--- src/rtl/mage_agu.sv ---
// Affine address generator: addr = base + sum(stride[i] * iv[i]), two pipeline
// stages feeding a small output FIFO with last/done/overflow tracking.
module mage_agu #(
  parameter int N_LP        = 4,
  parameter int NBIT_LP_IV  = 8,
  parameter int NBIT_STRIDE = 8,
  parameter int NBIT_ADDR   = 16,
  parameter int FIFO_DEPTH  = 4
) (
  input  logic                        clk_i,
  input  logic                        rst_n_i,
  input  logic                        agu_en_i,
  input  logic                        hwlp_valid_i,
  input  logic [N_LP*NBIT_LP_IV-1:0]  loop_vars_i,
  input  logic [N_LP-1:0]             end_condition_lp_i,
  input  logic [NBIT_ADDR-1:0]        reg_base_i,
  input  logic [N_LP*NBIT_STRIDE-1:0] reg_stride_i,
  output logic [NBIT_ADDR-1:0]        addr_o,
  output logic                        addr_valid_o,
  output logic                        addr_last_o,
  input  logic                        addr_ready_i,
  output logic                        done_o,
  output logic                        overflow_o
);

  localparam int PTR_W = $clog2(FIFO_DEPTH);
  localparam logic [PTR_W:0]   CNT_FULL = (PTR_W+1)'(FIFO_DEPTH);
  localparam logic [PTR_W:0]   CNT_ONE  = (PTR_W+1)'(1);
  localparam logic [PTR_W-1:0] PTR_ONE  = PTR_W'(1);

  typedef enum logic [1:0] {IDLE, RUN, DRAIN, DONE} state_e;

  state_e state_q, state_d;

  logic                 s1_valid_q, s1_last_q;
  logic [NBIT_ADDR-1:0] p_q [N_LP];
  logic [NBIT_ADDR-1:0] p_d [N_LP];
  logic [NBIT_ADDR-1:0] addr_sum;
  logic                 s1_fire;

  logic [NBIT_ADDR-1:0] mem_addr [FIFO_DEPTH];
  logic                 mem_last [FIFO_DEPTH];
  logic [PTR_W-1:0]     wptr_q, rptr_q;
  logic [PTR_W:0]       count_q;
  logic                 empty, full, push_req, push, pop, drop;
  logic                 last_dropped_q;

  assign s1_fire = agu_en_i && hwlp_valid_i && (state_q != DONE);

  // Truncated product of sign-extended stride and zero-extended iv is exact mod 2^NBIT_ADDR
  always_comb begin
    for (int i = 0; i < N_LP; i++) begin
      p_d[i] = {{(NBIT_ADDR-NBIT_STRIDE){reg_stride_i[i*NBIT_STRIDE+NBIT_STRIDE-1]}},
                reg_stride_i[i*NBIT_STRIDE +: NBIT_STRIDE]}
             * {{(NBIT_ADDR-NBIT_LP_IV){1'b0}}, loop_vars_i[i*NBIT_LP_IV +: NBIT_LP_IV]};
    end
  end

  always_ff @(posedge clk_i or negedge rst_n_i) begin
    if (!rst_n_i) begin
      s1_valid_q <= 1'b0;
      s1_last_q  <= 1'b0;
      for (int i = 0; i < N_LP; i++) p_q[i] <= '0;
    end else if (!agu_en_i) begin
      s1_valid_q <= 1'b0;
    end else begin
      s1_valid_q <= s1_fire;
      if (s1_fire) begin
        s1_last_q <= &end_condition_lp_i;
        for (int i = 0; i < N_LP; i++) p_q[i] <= p_d[i];
      end
    end
  end

  always_comb begin
    addr_sum = reg_base_i;
    for (int i = 0; i < N_LP; i++) addr_sum = addr_sum + p_q[i];
  end

  assign empty    = (count_q == '0);
  assign full     = (count_q == CNT_FULL);
  assign push_req = s1_valid_q;
  assign pop      = !empty && addr_ready_i;
  assign push     = push_req && (!full || pop);
  assign drop     = push_req && full && !pop;

  always_ff @(posedge clk_i) begin
    if (agu_en_i && push) begin
      mem_addr[wptr_q] <= addr_sum;
      mem_last[wptr_q] <= s1_last_q;
    end
  end

  always_ff @(posedge clk_i or negedge rst_n_i) begin
    if (!rst_n_i) begin
      wptr_q         <= '0;
      rptr_q         <= '0;
      count_q        <= '0;
      overflow_o     <= 1'b0;
      last_dropped_q <= 1'b0;
    end else if (!agu_en_i) begin
      wptr_q         <= '0;
      rptr_q         <= '0;
      count_q        <= '0;
      overflow_o     <= 1'b0;
      last_dropped_q <= 1'b0;
    end else begin
      if (push) wptr_q <= wptr_q + PTR_ONE;
      if (pop)  rptr_q <= rptr_q + PTR_ONE;
      if (push && !pop)      count_q <= count_q + CNT_ONE;
      else if (pop && !push) count_q <= count_q - CNT_ONE;
      if (drop) overflow_o <= 1'b1;
      if (drop && s1_last_q) last_dropped_q <= 1'b1;
    end
  end

  assign addr_valid_o = !empty;
  assign addr_o       = empty ? '0 : mem_addr[rptr_q];
  assign addr_last_o  = !empty && mem_last[rptr_q];
  assign done_o       = (state_q == DONE);

  always_ff @(posedge clk_i or negedge rst_n_i) begin
    if (!rst_n_i) state_q <= IDLE;
    else          state_q <= state_d;
  end

  // A dropped final entry can never be popped, so drain completes once everything empties
  always_comb begin
    state_d = state_q;
    if (!agu_en_i) begin
      state_d = IDLE;
    end else begin
      case (state_q)
        IDLE:  state_d = RUN;
        RUN:   if (push_req && s1_last_q) state_d = DRAIN;
        DRAIN: begin
          if (pop && addr_last_o)
            state_d = DONE;
          else if (last_dropped_q && empty && !s1_valid_q)
            state_d = DONE;
        end
        DONE:    state_d = DONE;
        default: state_d = IDLE;
      endcase
    end
  end

endmodule
--- config.mk ---
export PLATFORM = asap7
export DESIGN_NAME = mage_agu
export DESIGN_NICKNAME = d
export VERILOG_FILES = /design/src/rtl/mage_agu.sv
export SDC_FILE = /design/constraint.sdc
export NUM_CORES = 1
export LEC_CHECK = 0
export BUFFER_PORTS_ARGS = -buffer_cell BUFx2_ASAP7_75t_R
export CAP_MARGIN = 20
export CORE_MARGIN = 3
export CORE_UTILIZATION = 55
export CORNER = WC
export DETAILED_ROUTE_END_ITERATION = 8
export HOLD_SLACK_MARGIN = 6.0
export PLACE_DENSITY = 0.75
export SLEW_MARGIN = 25
export SYNTH_ARGS = -nofsm -noshare
export SYNTH_HDL_FRONTEND = slang
export SYNTH_SLANG_ARGS = --single-unit
--- constraint.sdc ---
# times in ps, capacitances in fF
create_clock -name clk_i -period 1185 [get_ports clk_i]
set_input_delay 59.25 -clock clk_i [delete_from_list [all_inputs] [get_ports clk_i]]
set_output_delay 59.25 -clock clk_i [all_outputs]
set_load 5 [all_outputs]
==> results of run 1 <==
## kinds of logic (layout without fill, tap and decap cells)
kind of cell | Yosys count | in the layout | synth area share
buffers and inverters | 493 | 564 | 0.104
and+or+nand+nor | 607 | 607 | 0.223
AOI/OAI and AO/OA | 359 | 359 | 0.165
DFF | 145 | 145 | 0.200
adders and majority gates | 239 | 239 | 0.183
other | 1 | 77 | 0.000179
xor gates and xnor gates | 190 | 190 | 0.125
## registers in the layout, summed over array words and instances, names as in the netlist, 2 cells and up
| signal | flops |
|---|---|
| count_q | 3 |
| mem_addr | 64 |
| mem_last | 4 |
| p_q | 64 |
| rptr_q | 2 |
| state_q | 2 |
| wptr_q | 2 |
## final cells by class
class,count,area share
multi-input combinational,1395,0.651
sequential,145,0.188
inverter,387,0.0651
timing repair buffer,145,0.0430
clock buffer,25,0.0203
tap,154,0.0172
tie,77,0.0129
clock inverter,7,0.00262
## layer usage
metal  share of wire  up-vias  global-route usage
M6                 0        0                   0
M3              0.52      850               0.164
M7                 0        -                   0
M5             0.031        0              0.0170
M2              0.35     9405               0.173
M1                 -     6161                   -
M4             0.098       89              0.0207
## worst min-delay path, delay by kind of cell
kind | cells | cell delay (ps)
buffers and inverters | 1 | 41
and+or+nand+nor | 1 | 32
AOI/OAI and AO/OA | 1 | 26
## metrics by stage
step | setup slack [ps] | instance area [um2] | utilization | power (uW) | instances
after floorplan | 153 | 248 | - | 1330 | 2110
after global placement | 69.0 | 253 | 0.577 | 1430 | 2274
after detailed placement | 32.7 | 254 | 0.580 | 1460 | 2288
after CTS | 130 | 261 | 0.596 | 1580 | 2332
after global routing | 94.3 | 261 | 0.597 | 1650 | 2335
final | 128 | 261 | 0.597 | 1580 | 2335
## path summary, 6_finish.rpt
path / to / slack (ps) / cells after the start
worst max-delay path: p_q[46]$_DFFE_PN0P_ / 128 / 20
worst min-delay path: p_q[31]$_DFFE_PN0P_ / 10 / 3
worst max register to register: mem_addr[3][15]$_DFFE_PP_ / 154 / 17
worst min register to register: mem_addr[2][0]$_DFFE_PP_ / 80 / 1
max in group asynchronous: p_q[12]$_DFFE_PN0P_ / 1077 / 4
min in group asynchronous: state_q[0]$_DFFE_PN0P_ / 11 / 4
## cells in the final DEF, fill, tap and decap left out, drive strengths merged, types with 2 or more instances in the layout
| cell type | count |
|---|---|
| OA21 | 114 |
| TIEHI | 77 |
| AO32 | 3 |
| OR5 | 2 |
| OA31 | 2 |
| OR2 | 45 |
| AOI211 | 2 |
| AND2 | 247 |
| NOR2 | 49 |
| BUF | 170 |
| AND3 | 31 |
| XNOR2 | 142 |
| AO211 | 4 |
| AO222 | 2 |
| NAND2 | 151 |
| AOI21 | 24 |
| INV | 394 |
| OAI21 | 13 |
| OA221 | 6 |
| DFFHQN | 68 |
| OAI22 | 3 |
| AO221 | 7 |
| OA211 | 84 |
| OA22 | 13 |
| AND5 | 4 |
| DFFASRHQN | 77 |
| OR3 | 32 |
| FA | 184 |
| OR4 | 13 |
| MAJ | 55 |
| AND4 | 30 |
| AO21 | 80 |
| NOR3 | 3 |
| XOR2 | 48 |
## power by group
part,internal (uW),switching [uW]
clock,76.3,47.1
sequential,176,21.8
combinational,635,622
==> reports/results.tsv, run 1 <==
stage	metric	value	unit
route	drc	0	
cts	cts_setup_buffers	0	
global_routing	grtUsageTotal	0.0776	
global_routing	grt_max_degree	70	
synthesis	ys_warn_count	1	
pwr	leakage	2.68	uW
setup_path	crit_path_start_kind	input port	
timing	hold_viol_final	0	
synthesis	synthTopCellsByCount	INVx1, AND2x2, FAx1	
floorplan	rows	77	
synthesis	syn_avg_cell_area	0.120	um2
final_layout	multiInputGateArea	170	um2
timing	finalCriticalPeriod	1057	ps
timing	rsz0062_at_grt	false	
placed_design	dp_hpwl	3.85	mm
global_routing	grt_pass1_vias	15800	
cts	clockBufferDepth	2	
placed_design	globalplace.congestion	0.584	
run_status	status	complete, no violations	
setup_path	crit_type	input port to flop	
setup_path	crit_buf_inv	6	
final_layout	layout-drive-gt1-share	0.429	
cts	cts_buffers	17	
timing	fin_tns_setup	0	ps
route	drt.antenna.violating_nets	0	
setup_path	worstPathCellList	BUFx2, BUFx2, INVx1, NOR2x1, FAx1, INVx1, FAx1, INVx1, FAx1, INVx1, FAx1, OA211x2, AO21x1, OR2x2, OR4x1, AND5x1, AO211x2, OA211x2, XNOR2x1, AOI21x1	
synthesis	yosys.cell_types.count	46	
synthesis	yosysSeqAreaShare	0.200	
route	first_pass_iters	4	
route	route.vias.total	16500	
route	wl	4.70	mm
timing	fin_crit_sh	0.892	
setup_path	r2r_start	p_q[1]$_DFFE_PN0P_	
route	post_drt_wl_per_cell	2.01	um
setup_path	cp_slowest_stage_delay	160	ps
setup_path	cp_top_family	adder cells	
job	drv_cap	0	
cts	clk_latency	126	ps
timing	setup-violations-final	0	
floorplan	ios	109	
synthesis	synthTopCellsByArea	FAx1, DFFASRHQNx1, AND2x2, XNOR2x2, DFFHQNx1	
route	m4_length	461	um
min_path	hp-class	input port to flop	
floorplan	core_area	438	um2
cts	cts_tree	built	
synthesis	yosysTopAreaCell	FAx1	
final_layout	seq_area	49.0	um2
synthesis	netlist_area	245	um2
synthesis	synth_seq_cells	145	
setup_path	endpoint_kind	flop	
cts	postCtsHoldBufs	12	
synthesis	synth_top_area_share	0.153	
synthesis	syn_inst	2034	
setup_path	arrival	1136	ps
synthesis	yosysMostFrequentCell	INVx1	
cts	cts.sinks	145	
placed_design	io_buffers	108	
timing	slew_viol_final	0	
pwr	irDropWorstVdd	0.00535	V
cts	h-tree-depth	4	
final_layout	diodes	0	
min_path	timing.hold.worst.start	reg_stride_i[23]	
cts	clkTransAtPathRegs	23	ps
timing	fmax	946	MHz
synthesis	async_flop_share	0.531	
route	viasPerCell	7.07	
cts	ctsRootBufferMaster	BUFx4	
floorplan	die_area	734	um2
route	m2_length	1.66	mm
pwr	pwr_density_cell	6050	nW/um2
route	wl_m3	2.44	mm
setup_path	crit_slowest_cell	FAx1	
timing	tightest_slew	230	ps
route	drt_iter0_drc	440	
final_layout	area_growth	6.79	%
synthesis	ys.flop_type	DFFASRHQNx1	
global_routing	grt_overflow_total	0	
setup_path	required	1264	ps
timing	hold_ws	10.5	ps
setup_path	crit_start	reg_stride_i[15]	
final_layout	layout.nets	2441	
floorplan	die_w	27.1	um
timing	clock-skew-final	8.95	ps
final_layout	fill_cells	2329	
global_routing	grt_pass1_wl	7.71	mm
setup_path	critPathMaxFanout	7	
floorplan	die_y	27.1	um
floorplan	initial_core_util	0.559	
timing	max_slew_margin	0.282	
Note: power is estimated with default switching activity, not from simulation.
==> inputs of run 2 (changes only) <==
- ABC_AREA: unset -> 1
==> run 2 against run 1 <==
- register-to-register slack gained 130 ps
- first-iteration DRC count fell by 19%
- setup slack better by 160 ps
- global-route usage down 0.29 points
- routed wire length down 7.3%
- critical endpoint is now mem_addr[1][11]$_DFFE_PP_
- largest cell class unchanged
- highest routed layer unchanged
==> reports/results.tsv, run 2 <==
stage	metric	value	unit
placed_design	io_buffers	108	
synthesis	yosysTopAreaCell	FAx1	
route	wl	4.36	mm
route	viasPerCell	6.68	
timing	fmax	1110	MHz
final_layout	final_area	253	um2
floorplan	die_w	26.7	um
synthesis	yosysMostFrequentCell	INVx1	
synthesis	ys_warn_count	1	
setup_path	r2r_slack	284	ps
placed_design	globalplace.congestion	0.571	
floorplan	die_y	26.7	um
min_path	timing.hold.worst.start	reg_stride_i[15]	
route	drt_iter0_drc	357	
route	top_layer_used	M5	
route	route.vias.total	15400	
cts	h-tree-depth	4	
floorplan	core_area	419	um2
timing	clock-skew-final	8.66	ps
global_routing	grt_pass1_wl	7.13	mm
route	m2_length	1.52	mm
timing	finalCriticalPeriod	901	ps
timing	setup-violations-final	0	
synthesis	synthTopCellsByArea	FAx1, DFFASRHQNx1, AND2x2, DFFHQNx1, XOR2x2	
synthesis	ys.flop_type	DFFASRHQNx1	
route	post_drt_wl_per_cell	1.89	um
cts	cts_setup_buffers	0	
global_routing	grtUsageTotal	0.0747	
timing	fin_tns_setup	0	ps
job	drv_cap	0	
cts	cts_tree	built	
final_layout	final_common_cell	INVx1	
floorplan	die_area	715	um2
placed_design	dp_hpwl	3.63	mm
placed_design	postPlaceCellArea	244	um2
timing	slew_viol_final	0	
min_path	hold_end	p_q[47]$_DFFE_PN0P_	
global_routing	grt_pass1_vias	14900	
floorplan	ios	109	
final_layout	layout_common_cells	INVx1, AND2x2, FAx1	
route	drt.antenna.violating_nets	0	
synthesis	syn_avg_cell_area	0.117	um2
timing	tightest_slew	220	ps
global_routing	grt_overflow_total	0	
cts	cts.sinks	145	
synthesis	yosysSeqAreaShare	0.207	
timing	hold_ws	11.3	ps
min_path	hold_depth	3	
cts	clk_latency	125	ps
final_layout	layout.nets	2420	
setup_path	r2r_start	p_q[1]$_DFFE_PN0P_	
route	wl_m3	2.20	mm
synthesis	netlist_area	236	um2
timing	hold_viol_final	0	
synthesis	syn_inst	2023	
floorplan	initial_core_util	0.565	
synthesis	synth_top_area_share	0.159	
cts	cts_buffers	17	
setup_path	r2r_cells	18	
final_layout	diodes	0	
timing	max_slew_margin	0.311	
final_layout	largest_registers	mem_addr x64, p_q x64, mem_last x4	
min_path	hp-class	input port to flop	
cts	clockBufferDepth	2	
route	first_pass_iters	4	
final_layout	area_growth	7.08	%
setup_path	endpoint_kind	flop	
setup_path	critPathMaxFanout	4	
final_layout	fill_cells	2192	
route	m4_length	507	um
synthesis	synthTopCellsByCount	INVx1, AND2x2, FAx1	
route	drc	0	
synthesis	synth_seq_cells	145	
floorplan	rows	75	
timing	rsz0062_at_grt	false	
timing	fin_crit_sh	0.760	
synthesis	async_flop_share	0.531	
cts	ctsRootBufferMaster	BUFx4	
global_routing	grt_max_degree	79	
final_layout	layout-drive-gt1-share	0.302	
setup_path	crit_path_start_kind	flop	
synthesis	yosys.cell_types.count	42	
setup_path	required	1283	ps
setup_path	arrival	999	ps
setup_path	worstReg2RegEnd	mem_addr[1][11]$_DFFE_PP_	
run_status	status	complete, no violations	
setup_path	crit_type	flop to flop	
cts	clkTransAtPathRegs	25	ps
## run 2: cell count changes after synthesis, moves of 28 or more
cell	change
XOR2x2	+70
AO21x1	+102
OAI21x1	+36
AND4x1	-28
OA21x2	-72
AOI21x1	+64
OR2x2	-35
MAJx2	-47
NOR2x1	+115
OA211x2	-80
XNOR2x2	-101
## run 2: how the worst max path moves through the flow
stage	start	to	slack [ps]	cells after the start
after detailed placement	reg_stride_i[31]	p_q[14]$_DFFE_PN0P_	216	20
after global routing	p_q[1]$_DFFE_PN0P_	mem_addr[3][11]$_DFFE_PP_	233	18
after floorplan	reg_stride_i[28]	p_q[13]$_DFFE_PN0P_	256	21
after CTS	p_q[1]$_DFFE_PN0P_	mem_addr[1][11]$_DFFE_PP_	285	18
final	p_q[1]$_DFFE_PN0P_	mem_addr[1][11]$_DFFE_PP_	284	18
after global placement	reg_stride_i[31]	p_q[14]$_DFFE_PN0P_	228	20
## run 2: logic make-up (layout without fill, tap and decap cells)
kind of cell    count (synthesis)  in the layout  synth area share
buf+inv                       506            567             0.110
other cells                     1             77          0.000185
simple gates                  616            616             0.232
fa+ha+maj                     192            192             0.163
xor+xnor                      168            168             0.115
flops                         145            145             0.207
compound gates                395            395             0.172
## run 2: layout make-up
type	instances	area (um2)	share of cell area
clock buffers	22	5.00	0.0197
tie cells	77	3.37	0.0133
multi-input cells	1371	161	0.637
well taps	150	4.37	0.0173
inverters	399	17.6	0.0696
flip-flops and latches	145	49.0	0.194
clock inverters	10	1.43	0.00564
repair buffers	136	11.1	0.0439
## run 2: metal layers
metal  up-vias  track usage
M1        5853            -
M2        8757        0.167
M3         753        0.155
M4          69       0.0236
M5           0       0.0158
M6           0            0
M7           -            0
## run 2: worst max-delay path: stages, from the launching register on
cell and delay, ps:
DFFASRHQNx1 86, INVx1 35, FAx1 67, INVx1 30, FAx1 70, INVx1 32, FAx1 128, INVx1 31
NAND2x1 26, FAx1 36, INVx1 36, OA21x2 36, OAI21x1 26, AND3x1 44, NOR2x1 27, OR3x1 50
NAND2x1 19, XNOR2x2 69, AOI21x1 23
## run 2: stage by stage
stage,worst slack (ps),util,cells
global placement,228,0.583,2259
floorplan,256,-,2099
detailed placement,216,0.583,2259
CTS,285,0.600,2300
global route,233,0.605,2310
finish,284,0.605,2310
## run 2: repair_timing
| action | CTS | global route |
|---|---|---|
| endpoints found under the hold margin | 37 | 11 |
| hold buffers | 9 | 4 |
| gates resized for setup | 0 | 0 |
Power of run 2 is not shown: default switching activity piles up to over one toggle a cycle in this logic, so the estimate is an artifact.
==> inputs of run 3 (changes only) <==
- PLACE_DENSITY: 0.75 -> 0.78
- clock period: 1185 -> 760 ps (I/O delays scaled with it)
==> run 3 against run 2 <==
- the run now ends with setup timing unresolved
- final cell count rose by 17%
- flip-flop and latch count is the same
- clock skew up 0.35 ps
- critical path depth rose by 1
- count of clock-buffer cells in the layout stayed put
- routed wire length up 10%
- via count rose by 12%
- setup slack worse by 350 ps
==> reports/results.tsv, run 3 (synthesis results as in run 2) <==
stage	metric	value	unit
floorplan	initial_core_util	0.565	
timing	finalCriticalPeriod	830	ps
setup_path	crit_buf_inv	8	
final_layout	diodes	0	
timing	hold_ws	12.7	ps
placed_design	io_buffers	108	
setup_path	r2r_slack	-70	ps
final_layout	layout-drive-gt1-share	0.419	
route	drc	0	
timing	max_slew_margin	0.290	
final_layout	area_growth	21.7	%
min_path	timing.hold.worst.start	reg_stride_i[0]	
global_routing	grt_pass1_wl	7.79	mm
route	viasPerCell	6.40	
route	drt_iter0_drc	269	
global_routing	grt_pass1_vias	16900	
floorplan	core_area	419	um2
final_layout	final_common_cell	BUFx2	
setup_path	crit_path_start_kind	flop	
floorplan	rows	75	
cts	ctsRootBufferMaster	BUFx4	
min_path	hold_depth	4	
final_layout	largest_registers	mem_addr x64, p_q x64, mem_last x4	
route	wl	4.81	mm
cts	h-tree-depth	4	
setup_path	worstReg2RegEnd	mem_addr[1][7]$_DFFE_PP_	
timing	clock-skew-final	9.01	ps
min_path	hold_end	p_q[48]$_DFFE_PN0P_	
setup_path	crit_slowest_cell	DFFASRHQNx1	
floorplan	die_area	715	um2
global_routing	grtUsageTotal	0.0809	
route	post_drt_wl_per_cell	1.79	um
timing	fmax	1200	MHz
run_status	status	complete, but fails checks	
floorplan	die_w	26.7	um
timing	slew_viol_final	0	
run_status	violations	setup timing	
route	drt.antenna.violating_nets	0	
setup_path	r2r_start	p_q[17]$_DFFE_PN0P_	
global_routing	grt_overflow_total	0	
timing	finalWorstSetupSlack	-70.4	ps
timing	rsz0062_at_grt	true	
timing	hold_viol_final	0	
min_path	hp-class	input port to flop	
setup_path	cp_top_family	adder cells	
setup_path	crit_type	flop to flop	
setup_path	endpoint_kind	flop	
placed_design	dp_hpwl	4.00	mm
setup_path	worstPathCellList	INVx2, FAx1, INVx1, FAx1, INVx1, FAx1, INVx1, NAND2x1, FAx1, INVx1, OA21x2, OAI21x1, AND3x1, NOR2x1, BUFx2, BUFx2, BUFx3, XNOR2x2, AOI21x1	
cts	clk_latency	127	ps
cts	cts.sinks	145	
setup_path	arrival	928	ps
timing	fin_crit_sh	1.09	
floorplan	die_y	26.7	um
global_routing	grt_max_degree	69	
final_layout	layout_common_cells	BUFx2, INVx1, AND2x2	
route	first_pass_iters	4	
setup_path	cp_slowest_stage_delay	97	ps
cts	clockBufferDepth	2	
cts	clkTransAtPathRegs	25	ps
cts	cts_tree	built	
job	drv_cap	0	
timing	tightest_slew	227	ps
route	route.vias.total	17200	
setup_path	required	858	ps
placed_design	globalplace.congestion	0.566	
setup_path	r2r_cells	19	
timing	setup-violations-final	48	
cts	cts_buffers	17	
floorplan	ios	109	
final_layout	layout.nets	2802	
setup_path	critPathMaxFanout	4	
[run 3: cell count changes in the layout (fill, tap and decap cells not counted), moves of 7 or more]
cell / change
AND2x2: -37
AND2x4: +37
BUFx2: +295
BUFx3: +57
BUFx4f: +9
BUFx6f: +20
INVx1: -16
INVx2: +14
NAND2x1: -7
NAND2x2: +7
[run 3: worst max path at each step]
stage,from,depth (start not counted),end,slack (ps)
4_1_cts,p_q[17]$_DFFE_PN0P_,19,mem_addr[2][15]$_DFFE_PP_,-66
3_5_place_dp,reg_stride_i[28],20,p_q[14]$_DFFE_PN0P_,-144
3_3_place_gp,reg_stride_i[28],20,p_q[14]$_DFFE_PN0P_,-117
5_1_grt,p_q[1]$_DFFE_PN0P_,19,mem_addr[2][15]$_DFFE_PP_,-115
6_report,p_q[17]$_DFFE_PN0P_,19,mem_addr[1][7]$_DFFE_PP_,-70
2_1_floorplan,reg_stride_i[28],21,p_q[13]$_DFFE_PN0P_,-106
[run 3: cell type report]
cell class | count | area (um2)
timing repair buffer | 518 | 41.6
tie | 77 | 3.37
tap | 150 | 4.37
sequential | 145 | 49.0
inverter | 399 | 17.9
fill | 2035 | 131
clock buffer | 22 | 5.23
clock inverter | 10 | 1.95
multi-input combinational | 1371 | 164
[run 3: per-layer routing]
metal | wire length (um) | share of wire | global-route usage
M2 | 1590 | 0.33 | 0.177
M3 | 2510 | 0.52 | 0.174
M4 | 592 | 0.12 | 0.0227
M5 | 117 | 0.024 | 0.0164
M6 | 0 | 0 | 0
M7 | 0 | 0 | 0
[run 3: worst register-to-register path, stage delays in order, from the launching register on]
cell	delay [ps]
DFFASRHQNx1	97
INVx2	26
FAx1	63
INVx1	27
FAx1	64
INVx1	30
FAx1	95
INVx1	27
NAND2x1	26
FAx1	36
INVx1	28
OA21x2	32
OAI21x1	22
AND3x1	42
NOR2x1	25
BUFx2	35
BUFx2	28
BUFx3	26
XNOR2x2	52
AOI21x1	22
[run 3: per-stage QoR]
stage | setup slack (ps) | area (um2) | utilization | instances | TNS, ps
after global routing | -115 | 288 | 0.687 | 2692 | -3543
after detailed placement | -144 | 273 | 0.651 | 2595 | -3946
final | -70.4 | 288 | 0.687 | 2692 | -1850
after global placement | -117 | 273 | 0.651 | 2595 | -2786
after floorplan | -106 | 248 | - | 2099 | -1485
after CTS | -66.2 | 282 | 0.674 | 2659 | -1486
[run 3: timing repair]
action	4_1_cts	5_1_grt
setup buffers	16	31
hold endpoints to repair	57	2
pin swaps	22	96
setup endpoints to repair	50	65
resized for setup	4	83
hold buffers	16	2
Power of run 3 is left out for the same reason.
